$ cat src/rtl/shader_program_scheduler.sv
// Stages one complete shader program from the SPI receiver and commits it to
// shader memory only inside a fresh vertical-blank window.
module shader_program_scheduler #(
   parameter int NUM_INSTR = 10,
   parameter int INSTR_W   = 8
) (
   input  logic               clk_i,
   input  logic               rst_i,
   input  logic               wr_valid_i,
   input  logic [INSTR_W-1:0] wr_data_i,
   output logic               wr_ready_o,
   input  logic               flush_i,
   input  logic               window_i,
   output logic               mem_load_o,
   output logic               mem_shift_o,
   output logic [INSTR_W-1:0] mem_instr_o,
   output logic               mem_own_o,
   output logic               pending_o,
   output logic               commit_done_o,
   output logic               overrun_o
);

   localparam int PTR_W = $clog2(NUM_INSTR);
   localparam logic [PTR_W-1:0] LAST_PTR = PTR_W'(NUM_INSTR - 1);
   localparam logic [PTR_W-1:0] ZERO_PTR = PTR_W'(0);
   localparam logic [PTR_W-1:0] ONE_PTR  = PTR_W'(1);

   typedef enum logic [1:0] {
      S_COLLECT = 2'd0,
      S_PENDING = 2'd1,
      S_COMMIT  = 2'd2,
      S_DONE    = 2'd3
   } state_t;

   state_t             state_q, state_d;
   logic [PTR_W-1:0]   wr_ptr_q, wr_ptr_d;
   logic [PTR_W-1:0]   rd_ptr_q, rd_ptr_d;
   logic               win_q;
   logic               overrun_q, overrun_d;
   logic [INSTR_W-1:0] stage_q [NUM_INSTR];
   logic               wr_accept_s;
   logic               win_rise_s;
   logic               win_fall_s;

   assign wr_accept_s = wr_valid_i && wr_ready_o;
   assign win_rise_s  = !win_q && window_i;
   assign win_fall_s  = win_q && !window_i;

   // Flush wins over a same-cycle write so the offered byte is dropped.
   assign wr_ready_o    = (state_q == S_COLLECT) && !flush_i;
   assign pending_o     = (state_q == S_PENDING) || (state_q == S_COMMIT);
   assign mem_own_o     = (state_q == S_COMMIT);
   assign mem_load_o    = mem_own_o;
   assign mem_shift_o   = mem_own_o;
   assign mem_instr_o   = mem_own_o ? stage_q[rd_ptr_q] : {INSTR_W{1'b0}};
   assign commit_done_o = (state_q == S_DONE);
   assign overrun_o     = overrun_q;

   always_comb begin
      state_d   = state_q;
      wr_ptr_d  = wr_ptr_q;
      rd_ptr_d  = rd_ptr_q;
      overrun_d = overrun_q;
      case (state_q)
         S_COLLECT: begin
            if (flush_i) begin
               wr_ptr_d = ZERO_PTR;
            end else if (wr_accept_s) begin
               if (wr_ptr_q == LAST_PTR) begin
                  wr_ptr_d = ZERO_PTR;
                  state_d  = S_PENDING;
               end else begin
                  wr_ptr_d = wr_ptr_q + ONE_PTR;
               end
            end else begin
               wr_ptr_d = wr_ptr_q;
            end
         end
         S_PENDING: begin
            // Only a genuine rising edge starts a commit, never mid-window.
            if (flush_i) begin
               wr_ptr_d = ZERO_PTR;
               state_d  = S_COLLECT;
            end else if (win_rise_s) begin
               rd_ptr_d = ZERO_PTR;
               state_d  = S_COMMIT;
            end else begin
               state_d = S_PENDING;
            end
         end
         S_COMMIT: begin
            if (rd_ptr_q == LAST_PTR) begin
               rd_ptr_d = ZERO_PTR;
               state_d  = S_DONE;
            end else begin
               rd_ptr_d = rd_ptr_q + ONE_PTR;
            end
            if (win_fall_s) begin
               overrun_d = 1'b1;
            end else begin
               overrun_d = overrun_q;
            end
         end
         S_DONE: begin
            state_d = S_COLLECT;
         end
         default: begin
            state_d  = S_COLLECT;
            wr_ptr_d = ZERO_PTR;
            rd_ptr_d = ZERO_PTR;
         end
      endcase
   end

   always_ff @(posedge clk_i) begin
      if (rst_i) begin
         state_q   <= S_COLLECT;
         wr_ptr_q  <= ZERO_PTR;
         rd_ptr_q  <= ZERO_PTR;
         win_q     <= 1'b0;
         overrun_q <= 1'b0;
      end else begin
         state_q   <= state_d;
         wr_ptr_q  <= wr_ptr_d;
         rd_ptr_q  <= rd_ptr_d;
         win_q     <= window_i;
         overrun_q <= overrun_d;
      end
   end

   // Staging array holds data only; validity is tracked by the FSM.
   always_ff @(posedge clk_i) begin
      if (wr_accept_s) begin
         stage_q[wr_ptr_q] <= wr_data_i;
      end
   end

endmodule

$ cat config.mk
export PLATFORM = asap7
export DESIGN_NAME = shader_program_scheduler
export DESIGN_NICKNAME = d
export VERILOG_FILES = /design/src/rtl/shader_program_scheduler.sv
export SDC_FILE = /design/constraint.sdc
export NUM_CORES = 1
export LEC_CHECK = 0
export CAP_MARGIN = 10
export CORE_MARGIN = 2
export CORE_UTILIZATION = 55
export CORNER = BC
export CTS_BUF_LIST = BUFx2_ASAP7_75t_R BUFx4_ASAP7_75t_R BUFx8_ASAP7_75t_R
export DETAILED_ROUTE_END_ITERATION = 10
export DONT_BUFFER_PORTS = 1
export PLACE_DENSITY = 0.79
export SETUP_SLACK_MARGIN = 30.0
export SYNTH_ARGS = -nofsm -noshare
export SYNTH_HDL_FRONTEND = slang
export SYNTH_SLANG_ARGS = --single-unit
$ cat constraint.sdc
# times in ps, capacitances in fF
create_clock -name clk_i -period 180 [get_ports clk_i]
set_input_delay 36 -clock clk_i [delete_from_list [all_inputs] [get_ports clk_i]]
set_output_delay 36 -clock clk_i [all_outputs]
set_load 1 [all_outputs]
==> flow_summary_export.csv, run 1 <==
group,metric,value,unit
status,run_status,"finished, violations left",
status,violations,"setup timing",
floorplanning,dieArea,226,um^2
route,drt_iter0_drc,143,
power,power_density,20000,nW/um^2
synth,ys_warn_count,1,
route,routed_wl,1410,um
worst_setup_path,startpoint_type,"register",
route,dr.pass1.iters,4,
route,wl_per_cell,2.12,um
cts,cts_buffers,9,
cts,clk_latency,49,ps
floorplanning,pin_count,28,
placed_design,hpwlAfterDp,877,um
route,vias,4813,
floorplanning,rows,40,
power,ir_drop,10100,uV
worst_setup_path,cp_max_fo,32,
run,cap_violations,0,
power,leakage,67.0,nW
sta,fin_skew,2.67,ps
global_routing,grt_pass1_wl,2070,um
sta,period_needed,244,ps
power,p_total,1.62,mW
sta,hold_viol_final,0,
sta,rsz0062_at_grt,"true",
cts,cts.sinks,96,
worst_setup_path,worstPathRequired,144,ps
cts,clkTransAtPathRegs,21,ps
synth,syn_inst,533,
sta,post-route-period-util,135,%
synth,synthTopCellsByArea,"DFFHQNx1 42%, NAND2x1 12%, OA21x2 9.2%",
placed_design,port_buffers,0,
synth,synth.most_common_cell,"DFFHQNx1",
cts,clockRootBuffer,"BUFx4",
synth,avgSynthCellArea,0.125,um^2
finish,syn_to_final_growth,21.6,%
sta,finalMaxSlewViolations,0,
sta,setup_viol,95,
cts,cts_buffer_depth,2,
cts,cts_tree,"done",
floorplanning,start_util,56.4,%
sta,setup_tns,-1943,ps
synth,synth_cell_types,30,
synth,synth_largest_area_cell,"DFFHQNx1",
synth,netlist.area_leader.share,41.9,%
sta,whs,4.06,ps
placed_design,post_dp_cell_area,70.9,um^2
worst_setup_path,cp_data_arrival_time,208,ps
floorplanning,die_h,15.0,um
sta,postLayoutSetupSlackWorst,-63.7,ps
global_routing,grtUsageTotal,7.02,%
worst_setup_path,r2r_cells,8,
global_routing,grt_pass1_vias,4294,
floorplanning,fp.dieW,15.0,um
min_path,min_path_type,"input port to register",
worst_setup_path,critPathCaptureType,"primary output",
finish,post_route_cells_drive_above_1_share,51.3,%
finish,finalInstanceArea,81.2,um^2
sta,max_freq,4.10,GHz
synth,ys_seq_area_share,41.9,%
synth,synth.ff_latch_count,96,
floorplanning,core-area,118,um^2
synth,netlist_area,66.8,um^2
synth,synth-main-ff-cell,"DFFHQNx1",
route,final_antenna_net_count,0,
sta,slew_headroom,79.0,%
placed_design,dp_slack,-12.1,ps
route,drcViolationCount,0,
cts,h-tree-depth,3,
finish,antenna_cells,0,
synth,synth_commonest_cells,"96 x DFFHQNx1, 89 x NAND2x1, 60 x OA21x2",
worst_setup_path,crit_type,"register to primary output",
global_routing,grt_max_degree,33,
finish,nets,593,
synth,synth_nets,546,
global_routing,overflow,0,
synth,synthArstFlopShare,0,%
sta,worst_pin_slew,67.1,ps
min_path,whs_path_depth,3,
route,via_per_inst,7.24,
placed_design,gp_congestion,0.588,
[logic make-up (layout without fill, tap and decap cells)]
| group | count (synthesis) | count (layout) | share of synthesized area, % |
|---|---|---|---|
| and+or+nand+nor | 183 | 185 | 24.9 |
| AOI/OAI and AO/OA | 154 | 154 | 23.5 |
| buffers and inverters | 97 | 147 | 8.93 |
| DFF | 96 | 96 | 41.9 |
| xor gates and xnor gates | 3 | 3 | 0.721 |
[report_power, final]
part           leakage (nW)  switching, mW  internal, mW  total, mW
logic                  52.5         0.0752         0.142      0.217
registers              13.2         0.0582         0.876      0.934
clock network          1.28          0.281         0.191      0.472
[metal layers]
metal | routed length [um] | up-vias | GRT usage (%)
M1 | - | 1852 | -
M2 | 506 | 2621 | 14.9
M3 | 737 | 287 | 14.8
M4 | 113 | 53 | 1.64
M5 | 54 | 0 | 2.70
M6 | 0 | 0 | 0
M7 | 0 | - | 0
[layout by cell type, fill, tap and decap left out, types with 2 or more instances in the layout]
| cell | instances |
|---|---|
| BUFx4 | 9 |
| BUFx3 | 19 |
| NAND2x2 | 37 |
| BUFx2 | 17 |
| INVx3 | 3 |
| INVx5 | 2 |
| AND2x2 | 9 |
| AO21x2 | 3 |
| OA21x2 | 60 |
| AND3x1 | 4 |
| AND4x1 | 5 |
| OR4x1 | 3 |
| OR2x2 | 2 |
| DFFHQNx2 | 6 |
| OA211x2 | 41 |
| DFFHQNx1 | 90 |
| XNOR2x2 | 2 |
| INVx2 | 4 |
| INVx1 | 50 |
| BUFx4f | 2 |
| AO32x1 | 3 |
| BUFx8 | 2 |
| NOR2x2 | 28 |
| OR2x6 | 3 |
| BUFx6f | 34 |
| AND4x2 | 3 |
| AND2x4 | 2 |
| OR3x1 | 13 |
| AND3x4 | 2 |
| BUFx12f | 3 |
| AO21x1 | 45 |
| NAND2x1 | 52 |
| AOI21x1 | 2 |
| NOR2x1 | 17 |
[final timing paths]
path,start,to,slack [ps]
setup / recovery,register,mem_instr_o[2],-64
hold / removal,window_i,overrun_o$_SDFFE_PP0P_,4
setup reg to reg,state_q[1]$_SDFFE_PP0P_,stage_q[4][3]$_DFFE_PP_,-25
hold reg to reg,stage_q[8][5]$_DFFE_PP_,stage_q[8][5]$_DFFE_PP_,45
[flip-flops by register name (all words and copies together) (netlist names), named ones only]
name       flops
stage_q       80
rd_ptr_q       4
wr_ptr_q       4
state_q        2
overrun_o      1
win_q          1
[layout make-up]
cell class,count,area (um^2)
clock buffers,12,1.34
clock inverters,4,0.335
fillers,557,37.2
inverters,56,2.62
multi-input cells,342,37.5
flip-flops and latches,96,28.1
well taps,80,2.33
repair buffers,75,9.01
[through the flow]
step                      utilization, %  cells
final                               68.6    665
after CTS                           64.8    654
after global routing                68.6    665
after floorplan                        -    533
after global placement              59.9    608
after detailed placement            59.9    608
[worst max-delay path, stage by stage, from the launching register on]
cell and delay (ps):
DFFHQNx2 48, BUFx10 25, NAND2x1 9, OA211x2 26
OA21x2 18, OR3x1 23
[repair_timing]
item,CTS,global route
endpoints found under the hold margin,84,1
setup buffers,10,7
hold buffers,14,1
gates resized for setup,48,62
gates cloned,6,3
setup endpoints to repair,107,108
pin swaps,7,12
No activity file was read; power rests on OpenSTA's default activity.
==> inputs of run 2 (changes only) <==
--- a/config.mk
+++ b/config.mk
@@ -7,12 +7,12 @@
 export LEC_CHECK = 0
 export CAP_MARGIN = 10
 export CORE_MARGIN = 2
-export CORE_UTILIZATION = 55
+export CORE_UTILIZATION = 30
 export CORNER = BC
-export CTS_BUF_LIST = BUFx2_ASAP7_75t_R BUFx4_ASAP7_75t_R BUFx8_ASAP7_75t_R
+export CTS_BUF_LIST = BUFx8_ASAP7_75t_R
 export DETAILED_ROUTE_END_ITERATION = 10
 export DONT_BUFFER_PORTS = 1
-export PLACE_DENSITY = 0.79
+export PLACE_DENSITY = 0.51
 export SETUP_SLACK_MARGIN = 30.0
 export SYNTH_ARGS = -nofsm -noshare
 export SYNTH_HDL_FRONTEND = slang
==> run 2 against run 1 <==
The flow still finishes with violations (setup timing); flip-flop and latch count is the same; combinational power shrank 3%; clock power grew 22%; utilization shrank 30 points; largest power group unchanged; total power grew 6.1%; critical path depth is the same; register-to-register slack lost 20 ps; clock-buffer cell count shrank 3; routed wire length grew 7.8%; cell count grew 5.0%.
==> flow_summary_export.csv, run 2 (synthesis results as in run 1) <==
group,metric,value,unit
finish,largest_register_ffs,80,
cts,clockRootBuffer,"BUFx8",
worst_setup_path,worstPathRequired,144,ps
route,vias,4688,
sta,setup_viol,92,
power,leakage,68.7,nW
status,run_status,"finished, violations left",
placed_design,port_buffers,0,
route,dr.pass1.iters,4,
cts,cts_buffers,9,
cts,h-tree-depth,3,
route,drcViolationCount,0,
worst_setup_path,cp_slowest_cell,"DFFHQNx2",
floorplanning,core-area,217,um^2
placed_design,post_dp_cell_area,72.5,um^2
route,route.m3.wl,707,um
global_routing,grt_use_m3,9.44,%
finish,largestRegisters,"stage_q x80, rd_ptr_q x4, wr_ptr_q x4",
worst_setup_path,r2r_slack,-45,ps
finish,nets,598,
sta,whs,5.11,ps
global_routing,overflow,0,
finish,antenna_cells,0,
min_path,min_path_type,"input port to register",
floorplanning,rows,54,
finish,top_register,"stage_q",
finish,final_cell_mix,"91 x DFFHQNx1, 60 x OA21x2, 55 x NAND2x1, 50 x INVx1, 46 x AO21x1",
power,p_total,1.72,mW
worst_setup_path,cp_data_arrival_time,200,ps
sta,finalMaxSlewViolations,0,
sta,slew_headroom,79.6,%
min_path,whs_path_depth,2,
sta,period_needed,236,ps
route,final_antenna_net_count,0,
global_routing,grt_pass1_wl,2270,um
cts,cts.sinks,96,
sta,hold_viol_final,0,
worst_setup_path,crit_chain,"BUFx12f, NAND2x1, OA211x2, OA21x2, OR3x1",
cts,clkTransAtPathRegs,15,ps
floorplanning,pin_count,28,
worst_setup_path,critPathCaptureType,"primary output",
worst_setup_path,cp_max_fo,31,
power,power_density,20700,nW/um^2
sta,postLayoutSetupSlackWorst,-56.2,ps
cts,cts_tree,"done",
global_routing,grt.m4_usage,1.70,%
finish,finalInstanceArea,83.3,um^2
sta,post-route-period-util,131,%
global_routing,use_m2,12.1,%
sta,fin_skew,3.16,ps
sta,max_freq,4.23,GHz
finish,syn_to_final_growth,24.8,%
floorplanning,dieArea,358,um^2
finish,final_common_cell,"DFFHQNx1",
global_routing,grt_max_degree,32,
route,routed_wl,1520,um
worst_setup_path,cpPeakStageDelay,49,ps
floorplanning,fp.dieW,18.9,um
cts,cts_buffer_depth,2,
finish,fillerInstances,985,
placed_design,hpwlAfterDp,988,um
worst_setup_path,crit_type,"register to primary output",
route,wl_per_cell,2.18,um
route,drt_iter0_drc,104,
worst_setup_path,r2r_cells,11,
power,ir_drop,5840,uV
run,cap_violations,0,
global_routing,grt_pass1_vias,4262,
floorplanning,die_h,18.9,um
worst_setup_path,startpoint_type,"register",
global_routing,grtUsageTotal,4.99,%
route,via_per_inst,6.72,
cts,clk_latency,43,ps
finish,final_util,38.5,%
status,violations,"setup timing",
placed_design,gp_congestion,0.525,
route,dr_wl_m4,111,um
route,wl_m2,684,um
sta,rsz0062_at_grt,"true",
finish,post_route_cells_drive_above_1_share,50.0,%
global_routing,grt.busiest_layer,"M2",
sta,worst_pin_slew,65.1,ps
floorplanning,start_util,30.8,%
[run 2: changes by cell type in the layout (fill, tap and decap cells not counted), moves of 3 or more]
cell	before	now
NOR2x1	17	22
BUFx4	9	0
BUFx6f	34	41
NAND2x1	52	55
NOR2x2	28	23
NAND2x2	37	34
BUFx8	2	9
[run 2: repair_timing]
action / CTS / global route
hold buffers: 13 / 0
setup endpoints to repair: 105 / 105
pin swaps: 13 / 10
hold endpoints to repair: 84 / 0
gates resized for setup: 50 / 54
setup buffers: 9 / 7
gates cloned: 6 / 4
[run 2: report_power, final]
group	internal, mW	total (mW)	switching (mW)
clock network	0.255	0.576	0.321
registers	0.880	0.936	0.0553
logic	0.138	0.210	0.0722
[run 2: cell type report]
type	instances	area [um^2]	area share, %
clock buffers	9	1.57	1.89
repair buffers	82	10.2	12.2
well taps	108	3.15	3.78
flip-flops and latches	96	28.1	33.7
multi-input cells	340	36.7	44.0
inverters	56	2.62	3.15
clock inverters	7	1.08	1.29
[run 2: metrics by stage]
step / setup slack (ps) / cells / TNS [ps]
floorplan: -5.39 / 533 / -61.1
CTS: -56.1 / 687 / -3175
finish: -56.2 / 698 / -3687
detailed placement: -10.7 / 643 / -187
global route: -62.3 / 698 / -4004
global placement: -9.66 / 643 / -160
[run 2: critical path: cells and delay by family, from the launching register on]
| kind | cells | cell delay [ps] |
|---|---|---|
| compound gates | 2 | 44 |
| flops | 1 | 49 |
| buf+inv | 1 | 19 |
| simple gates | 2 | 32 |
[run 2: worst paths after layout]
path | start | to
hold / removal | window_i | win_q$_SDFF_PP0_
setup / recovery | register | mem_instr_o[2]
setup reg to reg | state_q[1]$_SDFFE_PP0P_ | stage_q[4][3]$_DFFE_PP_
hold reg to reg | stage_q[4][1]$_DFFE_PP_ | stage_q[4][1]$_DFFE_PP_
[run 2: per-layer routing]
| metal | up-vias | part of all wire (%) |
|---|---|---|
| M1 | 1860 | - |
| M2 | 2634 | 45 |
| M3 | 175 | 46 |
| M4 | 19 | 7.3 |
| M5 | 0 | 1.2 |
| M6 | 0 | 0 |
| M7 | - | 0 |
==> inputs of run 3 (changes only) <==
--- a/config.mk
+++ b/config.mk
@@ -7,12 +7,14 @@
 export LEC_CHECK = 0
 export CAP_MARGIN = 10
 export CORE_MARGIN = 2
-export CORE_UTILIZATION = 30
+export CORE_UTILIZATION = 46
 export CORNER = BC
 export CTS_BUF_LIST = BUFx8_ASAP7_75t_R
+export CTS_CLUSTER_DIAMETER = 8
 export DETAILED_ROUTE_END_ITERATION = 10
 export DONT_BUFFER_PORTS = 1
-export PLACE_DENSITY = 0.51
+export MAX_ROUTING_LAYER = M5
+export PLACE_DENSITY = 0.69
 export SETUP_SLACK_MARGIN = 30.0
 export SYNTH_ARGS = -nofsm -noshare
 export SYNTH_HDL_FRONTEND = slang
==> run 3 against run 2 <==
The run still ends with setup timing unresolved; sequential power up 0.4%; design area shrank 0.66%; flip-flop and latch count did not move; setup slack gained 2.4 ps; utilization up 20 points; die area decreased by 28%; clock power is 4.2% lower; critical endpoint unchanged; highest routed layer unchanged.
==> flow_summary_export.csv, run 3 (synthesis results as in run 1) <==
group,metric,value,unit
status,run_status,"finished, violations left",
status,violations,"setup timing",
floorplanning,fp.dieW,16.0,um
finish,post_route_cells_drive_above_1_share,52.6,%
floorplanning,dieArea,258,um^2
worst_setup_path,r2r_cells,8,
route,drcViolationCount,0,
floorplanning,pin_count,28,
worst_setup_path,cpPeakStageDelay,54,ps
worst_setup_path,cp_slowest_cell,"DFFHQNx2",
finish,antenna_cells,0,
floorplanning,core-area,142,um^2
finish,top_register,"stage_q",
sta,postLayoutSetupSlackWorst,-53.8,ps
floorplanning,rows,44,
cts,cts.sinks,96,
route,routed_wl,1420,um
finish,finalInstanceArea,82.8,um^2
global_routing,grt_max_degree,25,
sta,setup_tns,-1999,ps
cts,clockRootBuffer,"BUFx8",
cts,cts_tree,"done",
global_routing,grt_pass1_wl,2160,um
placed_design,port_buffers,0,
route,wl_m2,552,um
route,wl_per_cell,2.10,um
route,dr_wl_m4,113,um
placed_design,hpwlAfterDp,917,um
worst_setup_path,worstPathRequired,144,ps
sta,hold_viol_final,0,
sta,worst_pin_slew,66.2,ps
route,final_antenna_net_count,0,
route,vias,4680,
power,leakage,68.3,nW
placed_design,dpl.cell_count,620,
worst_setup_path,crit_chain,"BUFx12f, NAND2x1, OA211x2, OA21x2, OR3x1",
route,dr.pass1.iters,4,
cts,cts_buffers,9,
cts,cts_buffer_depth,2,
min_path,whs_path_depth,2,
global_routing,overflow,0,
finish,final_cells,675,
finish,final_cell_mix,"91 x DFFHQNx1, 60 x OA21x2, 53 x NAND2x1, 49 x INVx1, 45 x AO21x1",
route,drt_iter0_drc,128,
power,power_density,20600,nW/um^2
placed_design,gp_congestion,0.629,
sta,setup_viol,96,
sta,finalMaxSlewViolations,0,
power,ir_drop,5950,uV
sta,period_needed,234,ps
worst_setup_path,crit_type,"register to primary output",
global_routing,grt_pass1_vias,4231,
worst_setup_path,startpoint_type,"register",
worst_setup_path,cp_data_arrival_time,198,ps
worst_setup_path,critPathCaptureType,"primary output",
placed_design,post_dp_cell_area,71.7,um^2
power,p_total,1.70,mW
route,via_per_inst,6.93,
sta,post-route-period-util,130,%
sta,max_freq,4.28,GHz
finish,largestRegisters,"stage_q x80, rd_ptr_q x4, wr_ptr_q x4",
worst_setup_path,crit_buf_inv,1,
min_path,min_path_type,"input port to register",
worst_setup_path,crit_family,"flip-flops",
sta,rsz0062_at_grt,"true",
run,cap_violations,0,
cts,h-tree-depth,3,
worst_setup_path,cp_num_cells,5,
finish,syn_to_final_growth,24.0,%
sta,slew_headroom,79.3,%
finish,nets,595,
sta,fin_skew,3.05,ps
route,route.m3.wl,706,um
floorplanning,start_util,46.9,%
floorplanning,die_h,16.0,um
cts,clkTransAtPathRegs,15,ps
finish,largest_register_ffs,80,
finish,final_common_cell,"DFFHQNx1",
cts,clk_latency,42,ps
global_routing,grtUsageTotal,8.44,%
placed_design,dp_slack,-10.8,ps
worst_setup_path,cp_max_fo,24,
-- run 3: power by group --
group	leakage, nW	internal (mW)	switching, mW
registers	13.1	0.880	0.0591
logic	53.4	0.139	0.0724
clock network	1.76	0.249	0.303
-- run 3: path summary, 6_finish.rpt --
check / from / to / slack (ps)
setup reg to reg: state_q[1]$_SDFFE_PP0P_ / stage_q[3][5]$_DFFE_PP_ / -27
setup / recovery: register / mem_instr_o[2] / -54
hold / removal: rst_i / state_q[1]$_SDFFE_PP0P_ / 3
hold reg to reg: stage_q[8][3]$_DFFE_PP_ / stage_q[8][3]$_DFFE_PP_ / 45
-- run 3: area by class of cell --
| class | instances | area (um^2) |
|---|---|---|
| tap | 88 | 2.57 |
| multi-input combinational | 341 | 37.6 |
| timing repair buffer | 78 | 9.59 |
| fill | 664 | 59.6 |
| sequential | 96 | 28.1 |
| inverter | 56 | 2.64 |
| clock inverter | 7 | 0.758 |
| clock buffer | 9 | 1.57 |
-- run 3: timing repair --
item / 4_1_cts / 5_1_grt
hold buffers: 12 / 0
setup endpoints to repair: 107 / 108
gates cloned: 6 / 1
endpoints found under the hold margin: 84 / 0
gates resized for setup: 41 / 71
pin swaps: 15 / 13
setup buffers: 11 / 9
-- run 3: per-stage QoR --
stage | util, % | hold slack [ps]
3_3_place_gp | 50.4 | 31.2
2_1_floorplan | - | 30.7
4_1_cts | 54.8 | 2.42
6_report | 58.1 | 3.48
3_5_place_dp | 50.4 | 31.2
5_1_grt | 58.1 | 1.33
-- run 3: routing by layer --
layer	GRT usage [%]	vias to the layer above	part of all wire [%]
M5	2.09	0	3.2
M4	1.81	42	8.0
M7	-	-	0
M3	13.1	203	50
M1	-	1855	-
M6	-	0	0
M2	14.5	2580	39
